### src/rtl/uart_rx_frame_ctrl_pkg.sv
// uart_frame_pkg
// Shared definitions for the UART receive frame controller: FSM state
// encoding, error codes reported on Err_Code, the default start-of-frame
// marker and a helper that checks a received LEN byte against the payload
// buffer depth.
package uart_frame_pkg;

  typedef enum logic [2:0] {
    S_IDLE  = 3'd0,
    S_LEN   = 3'd1,
    S_PAY   = 3'd2,
    S_CHK   = 3'd3,
    S_DRAIN = 3'd4
  } state_e;

  localparam logic [1:0] ERR_NONE = 2'd0;
  localparam logic [1:0] ERR_LEN  = 2'd1;
  localparam logic [1:0] ERR_CHK  = 2'd2;
  localparam logic [1:0] ERR_TMO  = 2'd3;

  localparam logic [7:0] DEFAULT_SOF_BYTE = 8'h55;

  // A LEN byte is usable only if it is non-zero and fits the payload buffer.
  function automatic logic len_is_legal(input logic [7:0] len, input int unsigned max_len);
    return (len != 8'd0) && (32'(len) <= max_len);
  endfunction

endpackage

### src/rtl/uart_rx_frame_ctrl_if.sv
// uart_rx_frame_ctrl_if
// Bundles the receiver-side byte strobe, the receiver enable, the payload
// stream towards the command decoder and the error/status outputs.
//   Rx_Done_Sig  one-cycle strobe per byte from uart_rx
//   Rx_Data      received byte, valid with Rx_Done_Sig
//   Rx_En_Sig    enable back to uart_rx
//   Out_Valid / Out_Ready / Out_Data / Out_Last  payload byte stream
//   Frame_Err    one-cycle error pulse, Err_Code holds the last error cause
//   Busy         controller is inside a frame or draining one
// master: the frame controller. slave: receiver + consumer side.
interface uart_rx_frame_ctrl_if;

  logic       Rx_Done_Sig;
  logic [7:0] Rx_Data;
  logic       Rx_En_Sig;
  logic       Out_Valid;
  logic       Out_Ready;
  logic [7:0] Out_Data;
  logic       Out_Last;
  logic       Frame_Err;
  logic [1:0] Err_Code;
  logic       Busy;

  modport master (
    input  Rx_Done_Sig, Rx_Data, Out_Ready,
    output Rx_En_Sig, Out_Valid, Out_Data, Out_Last, Frame_Err, Err_Code, Busy
  );

  modport slave (
    output Rx_Done_Sig, Rx_Data, Out_Ready,
    input  Rx_En_Sig, Out_Valid, Out_Data, Out_Last, Frame_Err, Err_Code, Busy
  );

endinterface

### src/rtl/uart_rx_frame_ctrl_timer.sv
// uart_frame_timer
// Inter-byte timer. Counts while en_i is high, clears on clr_i. expire_o is
// high for the single cycle in which the count sits at TIMEOUT_CLKS-1 and no
// clear is requested, so a byte arriving on the terminal cycle suppresses it.
//   CLK, RST   clock and synchronous active-high reset
//   clr_i      clear the count (byte received or controller idle)
//   en_i       count this cycle
//   expire_o   terminal count reached
module uart_frame_timer #(
  parameter int unsigned TIMEOUT_CLKS = 17360
) (
  input  logic CLK,
  input  logic RST,
  input  logic clr_i,
  input  logic en_i,
  output logic expire_o
);

  localparam int TW = (TIMEOUT_CLKS > 1) ? $clog2(TIMEOUT_CLKS) : 1;
  localparam logic [TW-1:0] TERM = TW'(TIMEOUT_CLKS - 1);

  logic [TW-1:0] count_q;

  assign expire_o = en_i && !clr_i && (count_q == TERM);

  // Restart after expiry so the count never runs past the terminal value.
  always_ff @(posedge CLK) begin
    if (RST || clr_i || expire_o) begin
      count_q <= '0;
    end else if (en_i) begin
      count_q <= count_q + TW'(1);
    end
  end

endmodule

### src/rtl/uart_rx_frame_ctrl.sv
// uart_rx_frame_ctrl
// Frames the byte stream coming out of uart_rx: SOF, LEN, LEN payload bytes,
// checksum (XOR of LEN and payload). Good payloads are buffered and then
// streamed out over valid/ready with Out_Last on the final byte; the receiver
// is disabled while draining. Bad LEN, checksum mismatch and inter-byte
// timeout each raise a one-cycle Frame_Err and update Err_Code.
//   CLK  system clock, rising edge
//   RST  synchronous active-high reset
//   bus  uart_rx_frame_ctrl_if.master (receiver, stream and status signals)
module uart_rx_frame_ctrl
  import uart_frame_pkg::*;
#(
  parameter int unsigned MAX_LEN      = 16,
  parameter logic [7:0]  SOF_BYTE     = DEFAULT_SOF_BYTE,
  parameter int unsigned TIMEOUT_CLKS = 17360
) (
  input logic                  CLK,
  input logic                  RST,
  uart_rx_frame_ctrl_if.master bus
);

  localparam int IW = $clog2(MAX_LEN + 1);
  localparam int AW = (MAX_LEN > 1) ? $clog2(MAX_LEN) : 1;

  state_e        state_q;
  logic [IW-1:0] len_q;
  logic [IW-1:0] idx_q;
  logic [7:0]    csum_q;
  logic [7:0]    buf_q [MAX_LEN];
  logic          rx_en_q;
  logic          out_valid_q;
  logic [7:0]    out_data_q;
  logic          out_last_q;
  logic          frame_err_q;
  logic [1:0]    err_code_q;
  logic          busy_q;

  logic          rx_done;
  logic [7:0]    rx_data;
  logic [IW-1:0] idx_inc;
  logic [IW-1:0] len_m1;
  logic          tmr_en;
  logic          tmr_clr;
  logic          tmo_expire;

  assign rx_done = bus.Rx_Done_Sig;
  assign rx_data = bus.Rx_Data;
  assign idx_inc = idx_q + IW'(1);
  assign len_m1  = len_q - IW'(1);

  assign tmr_en  = (state_q == S_LEN) || (state_q == S_PAY) || (state_q == S_CHK);
  assign tmr_clr = rx_done || (state_q == S_IDLE);

  uart_frame_timer #(
    .TIMEOUT_CLKS (TIMEOUT_CLKS)
  ) u_timer (
    .CLK      (CLK),
    .RST      (RST),
    .clr_i    (tmr_clr),
    .en_i     (tmr_en),
    .expire_o (tmo_expire)
  );

  // Payload storage; contents are meaningless until a frame fills them, so
  // no reset is needed.
  always_ff @(posedge CLK) begin
    if (state_q == S_PAY && rx_done) begin
      buf_q[idx_q[AW-1:0]] <= rx_data;
    end
  end

  always_ff @(posedge CLK) begin
    if (RST) begin
      state_q     <= S_IDLE;
      len_q       <= '0;
      idx_q       <= '0;
      csum_q      <= '0;
      rx_en_q     <= 1'b0;
      out_valid_q <= 1'b0;
      out_data_q  <= '0;
      out_last_q  <= 1'b0;
      frame_err_q <= 1'b0;
      err_code_q  <= ERR_NONE;
      busy_q      <= 1'b0;
    end else begin
      // Receiver stays enabled everywhere except while draining.
      rx_en_q     <= 1'b1;
      frame_err_q <= 1'b0;

      unique case (state_q)
        S_IDLE: begin
          if (rx_done && rx_data == SOF_BYTE) begin
            state_q <= S_LEN;
            busy_q  <= 1'b1;
            csum_q  <= '0;
          end
        end

        S_LEN: begin
          if (rx_done) begin
            if (!len_is_legal(rx_data, MAX_LEN)) begin
              state_q     <= S_IDLE;
              busy_q      <= 1'b0;
              frame_err_q <= 1'b1;
              err_code_q  <= ERR_LEN;
            end else begin
              len_q   <= rx_data[IW-1:0];
              csum_q  <= rx_data;
              idx_q   <= '0;
              state_q <= S_PAY;
            end
          end else if (tmo_expire) begin
            state_q     <= S_IDLE;
            busy_q      <= 1'b0;
            frame_err_q <= 1'b1;
            err_code_q  <= ERR_TMO;
          end
        end

        S_PAY: begin
          if (rx_done) begin
            csum_q <= csum_q ^ rx_data;
            idx_q  <= idx_inc;
            if (idx_q == len_m1) begin
              state_q <= S_CHK;
            end
          end else if (tmo_expire) begin
            state_q     <= S_IDLE;
            busy_q      <= 1'b0;
            frame_err_q <= 1'b1;
            err_code_q  <= ERR_TMO;
          end
        end

        S_CHK: begin
          if (rx_done) begin
            if (rx_data == csum_q) begin
              // Present the first payload byte straight away.
              state_q     <= S_DRAIN;
              rx_en_q     <= 1'b0;
              idx_q       <= '0;
              out_valid_q <= 1'b1;
              out_data_q  <= buf_q[0];
              out_last_q  <= (len_q == IW'(1));
            end else begin
              state_q     <= S_IDLE;
              busy_q      <= 1'b0;
              frame_err_q <= 1'b1;
              err_code_q  <= ERR_CHK;
            end
          end else if (tmo_expire) begin
            state_q     <= S_IDLE;
            busy_q      <= 1'b0;
            frame_err_q <= 1'b1;
            err_code_q  <= ERR_TMO;
          end
        end

        S_DRAIN: begin
          rx_en_q <= 1'b0;
          // Data/Last only move on an accepted transfer, so they hold under
          // backpressure.
          if (out_valid_q && bus.Out_Ready) begin
            if (out_last_q) begin
              state_q     <= S_IDLE;
              busy_q      <= 1'b0;
              rx_en_q     <= 1'b1;
              out_valid_q <= 1'b0;
              out_last_q  <= 1'b0;
            end else begin
              idx_q      <= idx_inc;
              out_data_q <= buf_q[idx_inc[AW-1:0]];
              out_last_q <= (idx_inc == len_m1);
            end
          end
        end

        default: begin
          state_q <= S_IDLE;
          busy_q  <= 1'b0;
        end
      endcase
    end
  end

  assign bus.Rx_En_Sig = rx_en_q;
  assign bus.Out_Valid = out_valid_q;
  assign bus.Out_Data  = out_data_q;
  assign bus.Out_Last  = out_last_q;
  assign bus.Frame_Err = frame_err_q;
  assign bus.Err_Code  = err_code_q;
  assign bus.Busy      = busy_q;

endmodule

### src/flat_wrapper.sv
// flat-port wrapper written by rule: the top's interface ports become plain ports
module uart_rx_frame_ctrl_flat import uart_frame_pkg::*;
#(
  parameter int unsigned MAX_LEN      = 16,
  parameter logic [7:0]  SOF_BYTE     = DEFAULT_SOF_BYTE,
  parameter int unsigned TIMEOUT_CLKS = 17360
)
  (CLK, RST, bus_Rx_Done_Sig, bus_Rx_Data, bus_Out_Ready, bus_Rx_En_Sig, bus_Out_Valid, bus_Out_Data, bus_Out_Last, bus_Frame_Err, bus_Err_Code, bus_Busy);
  uart_rx_frame_ctrl_if bus_i ();
  input logic CLK;
  input logic RST;
  input wire logic [$bits(bus_i.Rx_Done_Sig)-1:0] bus_Rx_Done_Sig;
  input wire logic [$bits(bus_i.Rx_Data)-1:0] bus_Rx_Data;
  input wire logic [$bits(bus_i.Out_Ready)-1:0] bus_Out_Ready;
  output wire logic [$bits(bus_i.Rx_En_Sig)-1:0] bus_Rx_En_Sig;
  output wire logic [$bits(bus_i.Out_Valid)-1:0] bus_Out_Valid;
  output wire logic [$bits(bus_i.Out_Data)-1:0] bus_Out_Data;
  output wire logic [$bits(bus_i.Out_Last)-1:0] bus_Out_Last;
  output wire logic [$bits(bus_i.Frame_Err)-1:0] bus_Frame_Err;
  output wire logic [$bits(bus_i.Err_Code)-1:0] bus_Err_Code;
  output wire logic [$bits(bus_i.Busy)-1:0] bus_Busy;
  assign bus_i.Rx_Done_Sig = bus_Rx_Done_Sig;
  assign bus_i.Rx_Data = bus_Rx_Data;
  assign bus_i.Out_Ready = bus_Out_Ready;
  assign bus_Rx_En_Sig = bus_i.Rx_En_Sig;
  assign bus_Out_Valid = bus_i.Out_Valid;
  assign bus_Out_Data = bus_i.Out_Data;
  assign bus_Out_Last = bus_i.Out_Last;
  assign bus_Frame_Err = bus_i.Frame_Err;
  assign bus_Err_Code = bus_i.Err_Code;
  assign bus_Busy = bus_i.Busy;
  uart_rx_frame_ctrl #(.MAX_LEN(MAX_LEN), .SOF_BYTE(SOF_BYTE), .TIMEOUT_CLKS(TIMEOUT_CLKS)) u_core (.CLK(CLK), .RST(RST), .bus(bus_i));
endmodule
### config.mk
export PLATFORM = ihp-sg13g2
export DESIGN_NAME = uart_rx_frame_ctrl_flat
export DESIGN_NICKNAME = d
export VERILOG_FILES = /design/src/rtl/uart_rx_frame_ctrl_pkg.sv /design/src/rtl/uart_rx_frame_ctrl_if.sv /design/src/rtl/uart_rx_frame_ctrl_timer.sv /design/src/rtl/uart_rx_frame_ctrl.sv /design/src/flat_wrapper.sv
export SDC_FILE = /design/constraint.sdc
export NUM_CORES = 1
export LEC_CHECK = 0
export ABC_CLOCK_PERIOD_IN_PS = 1400
export BUFFER_PORTS_ARGS = -buffer_cell sg13g2_buf_4
export CAP_MARGIN = 20
export CORE_MARGIN = 35
export CORE_UTILIZATION = 56
export DETAILED_ROUTE_END_ITERATION = 7
export GPL_TIMING_DRIVEN = 0
export PLACE_DENSITY = 0.77
export SLEW_MARGIN = 20
export SYNTH_ARGS = -nofsm -noshare
export SYNTH_HDL_FRONTEND = slang
export SYNTH_HIERARCHICAL = 1
export SYNTH_SLANG_ARGS = --single-unit
### constraint.sdc
create_clock -name CLK -period 1.4 [get_ports CLK]
set_input_delay 0.28 -clock CLK [delete_from_list [all_inputs] [get_ports CLK]]
set_output_delay 0.28 -clock CLK [all_outputs]
set_load 0.01 [all_outputs]
### ihp-sg13g2_excerpts/config.mk
# From ihp-sg13g2/config.mk (excerpt)
# A value set with ?= is a default, which the design's own settings replace.
export DONT_USE_CELLS += \
sg13g2_lgcp_1 \
sg13g2_sighold \
sg13g2_slgcp_1 \
sg13g2_dfrbp_2
export IO_PLACER_V ?= Metal2
export IO_PLACER_H ?= Metal3
export MIN_ROUTING_LAYER    ?= Metal2
export MAX_ROUTING_LAYER    ?= Metal5
### ihp-sg13g2_excerpts/tech.lef
# From ihp-sg13g2/lef/sg13g2_tech.lef (excerpt)
LAYER Metal1
  TYPE ROUTING ;
  DIRECTION HORIZONTAL ;
  PITCH 0.42 ;
  WIDTH 0.16 ;
END Metal1
LAYER Metal2
  TYPE ROUTING ;
  DIRECTION VERTICAL ;
  PITCH 0.48 ;
  WIDTH 0.20 ;
END Metal2
LAYER Metal3
  TYPE ROUTING ;
  DIRECTION HORIZONTAL ;
  PITCH 0.42 ;
  WIDTH 0.20 ;
END Metal3
LAYER Metal4
  TYPE ROUTING ;
  DIRECTION VERTICAL ;
  PITCH 0.48 ;
  WIDTH 0.20 ;
END Metal4
LAYER Metal5
  TYPE ROUTING ;
  DIRECTION HORIZONTAL ;
  PITCH 0.42 ;
  WIDTH 0.20 ;
END Metal5
# From ihp-sg13g2/lef/sg13g2_stdcell.lef (excerpt)
SITE CoreSite
  CLASS CORE ;
  SIZE 0.48 BY 3.78 ;
END CoreSite
### ihp-sg13g2_excerpts/setRC.tcl
# From ihp-sg13g2/setRC.tcl (excerpt)
# Resistance in kohm and capacitance in pF, per um of wire. Final timing uses extracted values instead.
set_layer_rc -layer Metal2 -resistance 2.53519E-03 -capacitance 1.69121E-04
set_layer_rc -layer Metal3 -resistance 1.54329E-03 -capacitance 1.82832E-04
set_layer_rc -layer Metal4 -resistance 6.31424E-04 -capacitance 1.66454E-04
set_layer_rc -layer Metal5 -resistance 6.84051E-04 -capacitance 8.57431E-05
set_wire_rc -signal -resistance 2.07259E-03 -capacitance 1.73072E-04
set_wire_rc -clock -resistance 2.48603E-03 -capacitance 1.44812E-04
### ihp-sg13g2_excerpts/cells.lib
/* Parts of the Liberty data used for synthesis and timing (excerpt, values as in the source).
   Cells: for some kinds of gate, the type with the most total area after synthesis. Some cells of
   the worst setup path after synthesis are included. Some of that path's arcs have their delay
   table, with only the index points near the path's slews and loads. The other tables are samples,
   cut to their first index points. Other cells, attributes and tables are omitted. */
/* ihp-sg13g2/lib/sg13g2_stdcell_typ_1p20V_25C.lib */
library (sg13g2_stdcell_typ_1p20V_25C) {
  delay_model : table_lookup;
  capacitive_load_unit (1,pf);
  leakage_power_unit : "1pW";
  time_unit : "1ns";
  voltage_unit : "1V";
  nom_temperature : 25;
  nom_voltage : 1.2;
  operating_conditions (sg13g2_stdcell_typ_1p20V_25C) {
    process : 1;
    temperature : 25;
    voltage : 1.2;
  }
  lu_table_template (TIMING_DELAY_7x7ds1) {
    variable_1 : input_net_transition;
    variable_2 : total_output_net_capacitance;
  }
  power_lut_template (passive_POWER_7x1ds1) {
    variable_1 : input_transition_time;
  }
  cell (sg13g2_buf_4) {
    area : 14.5152;
    pin (X) {
      direction : "output";
      function : "A";
      timing () {
        related_pin : "A";
        timing_sense : positive_unate;
        timing_type : combinational;
        cell_rise (TIMING_DELAY_7x7ds1) {
          index_1 ("0.0186, 0.0966, 0.174");
          index_2 ("0.001, 0.0936");
          values ( \
            "0.0708627, 0.146472", \
            "0.112562, 0.189354", \
            "0.142069, 0.221334" \
          );
        }
      }
    }
    pin (A) {
      direction : "input";
      capacitance : 0.00370215;
    }
  }
  cell (sg13g2_buf_8) {
    area : 23.5872;
    pin (X) {
      direction : "output";
      function : "A";
      timing () {
        related_pin : "A";
        timing_sense : positive_unate;
        timing_type : combinational;
        cell_rise (TIMING_DELAY_7x7ds1) {
          index_1 ("0.174, 0.3294");
          index_2 ("0.001, 0.1872");
          values ( \
            "0.118276, 0.194256", \
            "0.153844, 0.234287" \
          );
        }
      }
    }
    pin (A) {
      direction : "input";
      capacitance : 0.00856578;
    }
  }
  cell (sg13g2_dfrbpq_1) {
    area : 48.9888;
    cell_leakage_power : 510.516;
    pin (Q) {
      direction : "output";
      function : "IQ";
      timing () {
        related_pin : "CLK";
        timing_sense : non_unate;
        timing_type : rising_edge;
        cell_rise (TIMING_DELAY_7x7ds1) {
          index_1 ("0.0186, 0.0966");
          index_2 ("0.001, 0.0234, 0.039");
          values ( \
            "0.156312, 0.221556, 0.264872", \
            "0.193883, 0.259702, 0.303134" \
          );
        }
      }
    }
    pin (CLK) {
      direction : "input";
      capacitance : 0.00276968;
      internal_power () {
        rise_power (passive_POWER_7x1ds1) {
          index_1 ("0.0186, 0.0966, 0.174");
          values ( \
            "0.0110468, 0.0106605, 0.0106869" \
          );
        }
      }
    }
    pin (D) {
      direction : "input";
      capacitance : 0.00141962;
    }
    pin (RESET_B) {
      direction : "input";
      capacitance : 0.00508666;
    }
    ff (IQ,IQN) {
      clear : "RESET_B'";
      clocked_on : "CLK";
      next_state : "D";
    }
  }
  cell (sg13g2_mux2_1) {
    area : 18.144;
    cell_leakage_power : 246.339;
    pin (X) {
      direction : "output";
      function : "(!S*A0)+(S*A1)";
    }
    pin (A0) {
      direction : "input";
      capacitance : 0.00278055;
    }
    pin (A1) {
      direction : "input";
      capacitance : 0.00288461;
    }
    pin (S) {
      direction : "input";
      capacitance : 0.00505031;
    }
  }
  cell (sg13g2_nand4_1) {
    area : 10.8864;
    pin (Y) {
      direction : "output";
      function : "!(A*B*C*D)";
      timing () {
        related_pin : "A";
        timing_sense : negative_unate;
        timing_type : combinational;
        cell_fall (TIMING_DELAY_7x7ds1) {
          index_1 ("0.174, 0.3294");
          index_2 ("0.001, 0.0234");
          values ( \
            "0.101703, 0.302745", \
            "0.128065, 0.362824" \
          );
        }
      }
    }
    pin (A) {
      direction : "input";
      capacitance : 0.00287103;
    }
    pin (B) {
      direction : "input";
      capacitance : 0.00301034;
    }
    pin (C) {
      direction : "input";
      capacitance : 0.00302907;
    }
    pin (D) {
      direction : "input";
      capacitance : 0.00299934;
    }
  }
  cell (sg13g2_nor2_1) {
    area : 7.2576;
    cell_leakage_power : 82.9235;
    pin (Y) {
      direction : "output";
      function : "!(A+B)";
      timing () {
        related_pin : "B";
        timing_sense : negative_unate;
        timing_type : combinational;
        cell_fall (TIMING_DELAY_7x7ds1) {
          index_1 ("0.0186, 0.0966, 0.174");
          index_2 ("0.001, 0.0234");
          values ( \
            "0.0219387, 0.0737406", \
            "0.0431965, 0.119781", \
            "0.0545436, 0.154157" \
          );
        }
      }
    }
    pin (A) {
      direction : "input";
      capacitance : 0.00304068;
    }
    pin (B) {
      direction : "input";
      capacitance : 0.00291906;
    }
  }
  cell (sg13g2_o21ai_1) {
    area : 9.072;
    cell_leakage_power : 126.64;
    pin (Y) {
      direction : "output";
      function : "!((A1+A2)*B1)";
      timing () {
        related_pin : "A1";
        timing_sense : negative_unate;
        timing_type : combinational;
        cell_rise (TIMING_DELAY_7x7ds1) {
          index_1 ("0.0186, 0.0966");
          index_2 ("0.001, 0.0234, 0.039");
          values ( \
            "0.0668415, 0.223627, 0.330984", \
            "0.0953483, 0.256032, 0.363672" \
          );
        }
      }
    }
    pin (A1) {
      direction : "input";
      capacitance : 0.00337155;
    }
    pin (A2) {
      direction : "input";
      capacitance : 0.0033406;
    }
    pin (B1) {
      direction : "input";
      capacitance : 0.00320963;
    }
  }
  cell (sg13g2_or3_1) {
    area : 12.7008;
    pin (X) {
      direction : "output";
      function : "(A+B+C)";
      timing () {
        related_pin : "B";
        timing_sense : positive_unate;
        timing_type : combinational;
        cell_fall (TIMING_DELAY_7x7ds1) {
          index_1 ("0.0186, 0.0966");
          index_2 ("0.001, 0.0234");
          values ( \
            "0.128107, 0.203094", \
            "0.156272, 0.231527" \
          );
        }
      }
    }
    pin (A) {
      direction : "input";
      capacitance : 0.00259423;
    }
    pin (B) {
      direction : "input";
      capacitance : 0.00252763;
    }
    pin (C) {
      direction : "input";
      capacitance : 0.00240308;
    }
  }
  cell (sg13g2_xnor2_1) {
    area : 14.5152;
    cell_leakage_power : 194.767;
    pin (Y) {
      direction : "output";
      function : "!(A^B)";
    }
    pin (A) {
      direction : "input";
      capacitance : 0.00562179;
    }
    pin (B) {
      direction : "input";
      capacitance : 0.00508831;
    }
  }
}
* Word level (Yosys, flattened, before mapping)
Memories as Yosys holds them, arrays and structs flattened. Index checks and enable logic that the tools add are counted.
Word-level totals: memories 1, bits of input ports 12, bits in registers 51, memory bits (writable) 128
Memories:
- u_core.buf_q | words 16, bits a word 8, rd ports 2, clocked after Yosys merged registers in 0, write ports 1, RTL line uart_rx_frame_ctrl.sv:29 | logic [7:0] buf_q [MAX_LEN];
Operators by class: order comparisons 1, reduce and logical (&&, ||, !) cells 27, equality and inequality tests 23, $add $sub $neg 3, bitwise logic cells 1, mux-type cells 67
Operator list (number):
- 2-to-1 mux 8 bit | 8
- 2-to-1 mux 5 bit | 7
- 2-to-1 mux 3 bit | 9
- 2-to-1 mux 1 bit | 26
- case mux 8 bit (3 select lines) | 1
- case mux 5 bit (4 select lines) | 1
- != test 2 bit (second input constant) | 8
- case mux 8 bit (2 select lines) | 1
- adder 15 x 1 -> 15 bit (second input constant) | 1
- equality test 15 bit (second input constant) | 1
- case mux 3 bit (5 select lines) | 1
- AND reduction 5 bit | 3
- 2-to-1 mux 2 bit | 7
- AND reduction 4 bit | 3
- equality test 5 bit | 2
- != test 3 bit (second input constant) | 3
- equality test 8 x 7 -> 1 bit (second input constant) | 1
- equality test 8 bit | 1
- <= comparator 8 x 5 -> 1 bit (second input constant) | 1
- AND reduction 8 bit | 1
- nonzero test 8 bit | 1
- XOR 8 bit | 1
- equality test 3 x 2 -> 1 bit (second input constant) | 2
- logical AND 1 bit | 6
- other kinds (18) | 26

* Longest topological paths before layout
depth in word-level cells 8, mapped depth 12

* By module
Netlist, hierarchy kept.
By module, submodules not included:
- uart_rx_frame_ctrl | seq. area each 8034.2 sq um, cells an instance 734, instances 1, area an instance 15445.5 sq um
- uart_frame_timer | seq. area each 734.8 sq um, cells an instance 83, instances 1, area an instance 1427.9 sq um

* Worst setup path before layout
OpenSTA, ideal clock, no wires.
path type flip-flop to flip-flop, start register u_core.state_q[0], end register u_core.u_timer.count_q[13], path buffers 4, required time 1.281 ns, arrival 1.380 ns, setup slack -0.099 ns, stages on the path, launching flop included 11, clock period less this slack 1.499 ns, setup time 0.119 ns, cell sequence dfrbpq_1 buf_4 nor2_1 nor2_1 nand4_1 buf_4 or3_1 buf_4 o21ai_1 buf_8 nor2_1
Between the ends: cells in the longest elaborated chain, start to end 6
Ends and longest elaborated chain:
- start: declaration | RTL line uart_rx_frame_ctrl.sv:25 | state_e state_q;
- start signal: assignment | RTL line uart_rx_frame_ctrl.sv:74 | state_q <= S_IDLE;
- start signal: assignment | RTL line uart_rx_frame_ctrl.sv:93 | state_q <= S_LEN;
- start signal: assignment | RTL line uart_rx_frame_ctrl.sv:102 | state_q <= S_IDLE;
- equality test 3 x 1 -> 1 bit or equality test 3 x 2 -> 1 bit (tied branches) | RTL line uart_rx_frame_ctrl.sv:51 | assign tmr_en = (state_q == S_LEN) || (state_q == S_PAY) || (state_q == S_CHK);
- logical OR 1 bit | RTL line uart_rx_frame_ctrl.sv:51
- logical OR 1 bit (*) | RTL line uart_rx_frame_ctrl.sv:51
- named net u_core.tmr_en | RTL line uart_rx_frame_ctrl.sv:42 | logic tmr_en;
- logical AND 1 bit (2 in a row) | RTL line uart_rx_frame_ctrl_timer.sv:24 | assign expire_o = en_i && !clr_i && (count_q == TERM);
- logical OR 1 bit | RTL line uart_rx_frame_ctrl_timer.sv:28 | if (RST || clr_i || expire_o) begin
- end signal: assignment | RTL line uart_rx_frame_ctrl_timer.sv:31 | count_q <= count_q + TW'(1);
- end: declaration | RTL line uart_rx_frame_ctrl_timer.sv:22 | logic [TW-1:0] count_q;
Mark *: on every way through the listed nets, which the timed path passes. The rest lies on a longest branch. A chain may end at the register's enable or synchronous reset.

* Worst setup path after layout
start input bus_Rx_Data[7], end register u_core.idx_q[4]
Between the ends: cells in the longest elaborated chain, start to end 4
Ends and longest elaborated chain:
- start: declaration | RTL line flat_wrapper.sv:13 | input wire logic [$bits(bus_i.Rx_Data)-1:0] bus_Rx_Data;
- <= comparator 8 x 5 -> 1 bit or nonzero test 8 bit (tied branches) | RTL line uart_rx_frame_ctrl_pkg.sv:25 | return (len != 8'd0) && (32'(len) <= max_len);
- logical AND 1 bit | RTL line uart_rx_frame_ctrl_pkg.sv:25
- != test 2 bit (no source line)
- AND reduction 8 bit (no source line) (*)
- end signal: assignment | RTL line uart_rx_frame_ctrl.sv:123 | idx_q <= idx_inc;
- end signal: assignment | RTL line uart_rx_frame_ctrl.sv:171 | idx_q <= idx_inc;
- end: declaration | RTL line uart_rx_frame_ctrl.sv:27 | logic [IW-1:0] idx_q;
Every way passes the cells marked *; elsewhere a longest branch is shown, timed or not.

* Use of the excerpt's cells after synthesis
Instances and area:
- dfrbpq_1 | number 179, area 8769.0 sq um
- mux2_1 | number 145, area 2630.9 sq um
- o21ai_1 | number 53, area 480.8 sq um
- nor2_1 | number 61, area 442.7 sq um
- xnor2_1 | number 22, area 319.3 sq um
- buf_4 | number 14, area 203.2 sq um
- nand4_1 | number 11, area 119.8 sq um
- buf_8 | number 3, area 70.8 sq um
- or3_1 | number 4, area 50.8 sq um
- types not in the excerpt (29) | number 325, area 3786.2 sq um
- all cells | number 817, area 16873.4 sq um

* Cell delays on the worst setup path before layout
OpenSTA, ideal clock, no wires.
Start of the path: path type flip-flop to flip-flop, clock arrival at the launching flip-flop 0.0000 ns
Arc by arc:
- dfrbpq_1 | arc CLK -> Q, edge in and out rise -> rise, input slew 0.0000 ns, load 0.0039 pF, arc delay 0.1557 ns, arrival at the output 0.1557 ns
- buf_4 | arc A -> X, edge in and out rise -> rise, input slew 0.0281 ns, load 0.0251 pF, arc delay 0.0956 ns, arrival at the output 0.2513 ns
- nor2_1 | arc B -> Y, edge in and out rise -> fall, input slew 0.0423 ns, load 0.0112 pF, arc delay 0.0554 ns, arrival at the output 0.3067 ns
- nor2_1 | arc B -> Y, edge in and out fall -> rise, input slew 0.0554 ns, load 0.0225 pF, arc delay 0.1791 ns, arrival at the output 0.4859 ns
- nand4_1 | arc A -> Y, edge in and out rise -> fall, input slew 0.2015 ns, load 0.0036 pF, arc delay 0.1299 ns, arrival at the output 0.6158 ns
- buf_4 | arc A -> X, edge in and out fall -> fall, input slew 0.1050 ns, load 0.0235 pF, arc delay 0.1184 ns, arrival at the output 0.7342 ns
- or3_1 | arc B -> X, edge in and out fall -> fall, input slew 0.0355 ns, load 0.0036 pF, arc delay 0.1427 ns, arrival at the output 0.8769 ns
- buf_4 | arc A -> X, edge in and out fall -> fall, input slew 0.0375 ns, load 0.0236 pF, arc delay 0.0873 ns, arrival at the output 0.9642 ns
- o21ai_1 | arc A1 -> Y, edge in and out fall -> rise, input slew 0.0334 ns, load 0.0236 pF, arc delay 0.2310 ns, arrival at the output 1.1952 ns
- buf_8 | arc A -> X, edge in and out rise -> rise, input slew 0.2654 ns, load 0.0301 pF, arc delay 0.1515 ns, arrival at the output 1.3467 ns
- nor2_1 | arc A -> Y, edge in and out rise -> fall, input slew 0.0395 ns, load 0.0014 pF, arc delay 0.0333 ns, arrival at the output 1.3800 ns
At the end point: arrival 1.3800 ns, required time 1.2807 ns, setup slack -0.0993 ns

==> results.toml <==
[outcome]
status = "finished, violations left"
violations = "max-fanout violations, negative setup slack"

[logic_synthesis]
synthSimpleGateAreaFrac = 0.122
synth_seq_area_share = 0.520
synth_area_leaders = "dfrbpq_1, mux2_1, mux4_1"
synth_compound_area_frac = 0.0735
yosysTopAreaCell = "dfrbpq_1"
synth.area.mux_share = 0.208
ys_warn_count = 5
synth_top_area_share = 0.520
syn_area_um2 = 16900
synth-xor-area-share = 0.0232
syn-instance-count = 817
synth_seq_cells = 179
synth.avg_cell_area_um2 = 20.7
synth.distinct_cells = 38
synth_ff_type = "dfrbpq_1"
synth_comb_area_leader = "multiplexers"

[global_routing]
grt_usage = 0.0809
antenna_found_initial = 0
grt_pass1_wl_um = 53800
grt_max_degree = 17
grt_overflow = 0
first_global_vias = 7198

[floorplanning]
taps = 0
dieArea_um2 = 59300
ios = 27
initial_core_util = 0.572
die_h_um = 244
coreArea_um2 = 29500
rows = 45
die_w_um = 244

[power]
p_leak_nw = 660
ir_drop_mv = 7.97
p_per_area_nw_per_um2 = 566

[sta]
relSlewSlack = 0.891
setup_ws_ps = -41.5
drv_fanout = 1
hold_slack_ps = 148
slew_viol_final = 0
rsz0062_at_grt = "yes"
setup_viol = 15
min_period_ps = 1440
period_share = 1.03
hold_violations = 0
fmax_mhz = 694
fin_worst_skew_ps = 15.0
worstMarginPinSlew_ps = 272

[job]
max_cap_viol_count = 0

[cts]
clkLatencyLatePin_ps = 380
numCtsBuffers = 49
cts_tree = "built"
cts_buffer_depth = 3
clock_sinks = 179
clk_pin_slew_worst_paths_ps = 30
clockRootBuffer = "buf_8"
htreeDepth = 5
cts_hold_buf = 0

[setup_path]
r2r_cells = 10
critical_path_required_ps = 1650
arrival_ps = 1690
setup.worst_path.class = "in -> reg"
critPathMaxFanout = 8
endpoint_kind = "register"
crit_path_start_kind = "primary input"

[layout]
nets = 1183
ff_latch_area_um2 = 8790
num_antenna_cells = 0
syn2layout_area_growth_pct = 30.0
fin_area_um2 = 21900
final_common_cell = "tiehi"
multi_input_area_um2 = 7420
fillCellCount = 1129
fin_cells = 1182
mostFrequentLayoutCells = "tiehi, dfrbpq_1, mux2_1, buf_1, buf_8"
drive_above_1_share = 0.207

[hold_path]
hold_class = "in -> reg"
hold_path_depth = 3

[placement]
hpwl_um = 25900
portBuffers = 24
placed_cell_area_um2 = 18800
routabilityCongestion = 0.486
dp_slack_ps = -820
dp_cells = 1061

[detailed_routing]
ant_nets = 0
wire_per_inst_um = 32.3
drtPass1Iterations = 5
num_vias = 7392
vias_per_cell = 6.25
drc = 0
drt-total-wl_um = 38100
drtIter0Drc = 529
worst paths after layout:
kind / start / end / slack, ps
max reg2reg: u_core/state_q[0] / u_core/bus.Err_Code[0] / -40
max: bus_Rx_Data[7] / u_core/idx_q[4] / -40
min reg2reg: u_core/bus.Out_Data[1] / u_core/bus.Out_Data[1] / 290
min: RST / u_core/bus.Busy / 150
kinds of logic (layout without fill, tap and decap cells):
| kind of cell | count (synthesis) | in the layout |
|---|---|---|
| AO/OA/AOI/OAI | 123 | 123 |
| XOR/XNOR | 27 | 27 |
| buffers and inverters | 95 | 283 |
| flip-flops | 179 | 179 |
| multiplexers | 168 | 168 |
| other | 2 | 179 |
| AND/OR/NAND/NOR | 223 | 223 |
per-layer routing:
layer | routed length (um) | vias to the layer above | global-route usage | part of all wire
Metal1 | - | 3603 | - | -
Metal2 | 19500 | 3463 | 0.201 | 0.51
Metal3 | 16400 | 320 | 0.129 | 0.43
Metal4 | 2150 | 6 | 0.000439 | 0.056
Metal5 | 41 | - | 0 | 0.0011
power by group:
part           total (mW)  switching [mW]  internal [mW]
Clock                5.09            1.67           3.42
Sequential           6.94         0.00445           6.94
Combinational       0.385           0.250          0.135
Total                12.4            1.93           10.5
state kept, by name, indices dropped and copies added, names as in the netlist:
register,flops
u_core/bus.Busy,1
u_core/bus.Rx_En_Sig,1
u_core/bus.Out_Valid,1
u_core/u_timer/count_q,15
u_core/bus.Out_Last,1
u_core/buf_q,128
u_core/bus.Out_Data,8
u_core/len_q,5
u_core/idx_q,5
u_core/bus.Err_Code,2
u_core/state_q,3
u_core/csum_q,8
u_core/bus.Frame_Err,1
repair_timing:
item | in CTS | in global routing
setup buffers | 34 | 34
gates resized for setup | 106 | 95
pin swaps | 26 | 49
endpoints found under the setup margin | 176 | 176
cells in the mapped netlist (4+ instances only):
| library cell | n |
|---|---|
| a21o_1 | 10 |
| a21oi_1 | 35 |
| a221oi_1 | 9 |
| a22oi_1 | 13 |
| and2_1 | 24 |
| buf_1 | 33 |
| buf_2 | 25 |
| buf_4 | 14 |
| dfrbpq_1 | 179 |
| inv_1 | 19 |
| mux2_1 | 145 |
| mux4_1 | 23 |
| nand2_1 | 35 |
| nand2b_1 | 7 |
| nand3_1 | 12 |
| nand3b_1 | 8 |
| nand4_1 | 11 |
| nor2_1 | 61 |
| nor2b_1 | 15 |
| nor3_1 | 14 |
| nor4_1 | 6 |
| nor4_2 | 4 |
| o21ai_1 | 53 |
| or2_1 | 5 |
| or3_1 | 4 |
| or4_1 | 4 |
| xnor2_1 | 22 |
| xor2_1 | 5 |
area by class of cell:
cell class	count	share of cell area
tie	179	0.0592
multi-input combinational	541	0.338
clock buffer	49	0.0686
inverter	19	0.00513
sequential	179	0.401
timing repair buffer	132	0.0757
clock inverter	13	0.00323
buffer	70	0.0496
worst max-delay path: stages:
cell and delay, ps:
buf_4 70, buf_8 80, buf_4 140, xnor2_1 120, nand4_1 220, o21ai_1 180
nand4_1 170, buf_4 120, buf_8 80, or4_1 170, a21oi_2 70
per-stage QoR:
stage	power (mW)	setup TNS (ps)	utilization
floorplan	7.21	0	-
global placement	7.29	-16180	0.628
detailed placement	7.33	-83370	0.639
CTS	12.4	-118	0.718
global route	12.7	-2080	0.744
finish	12.4	-256	0.744
No activity file was read; power rests on OpenSTA's default activity.
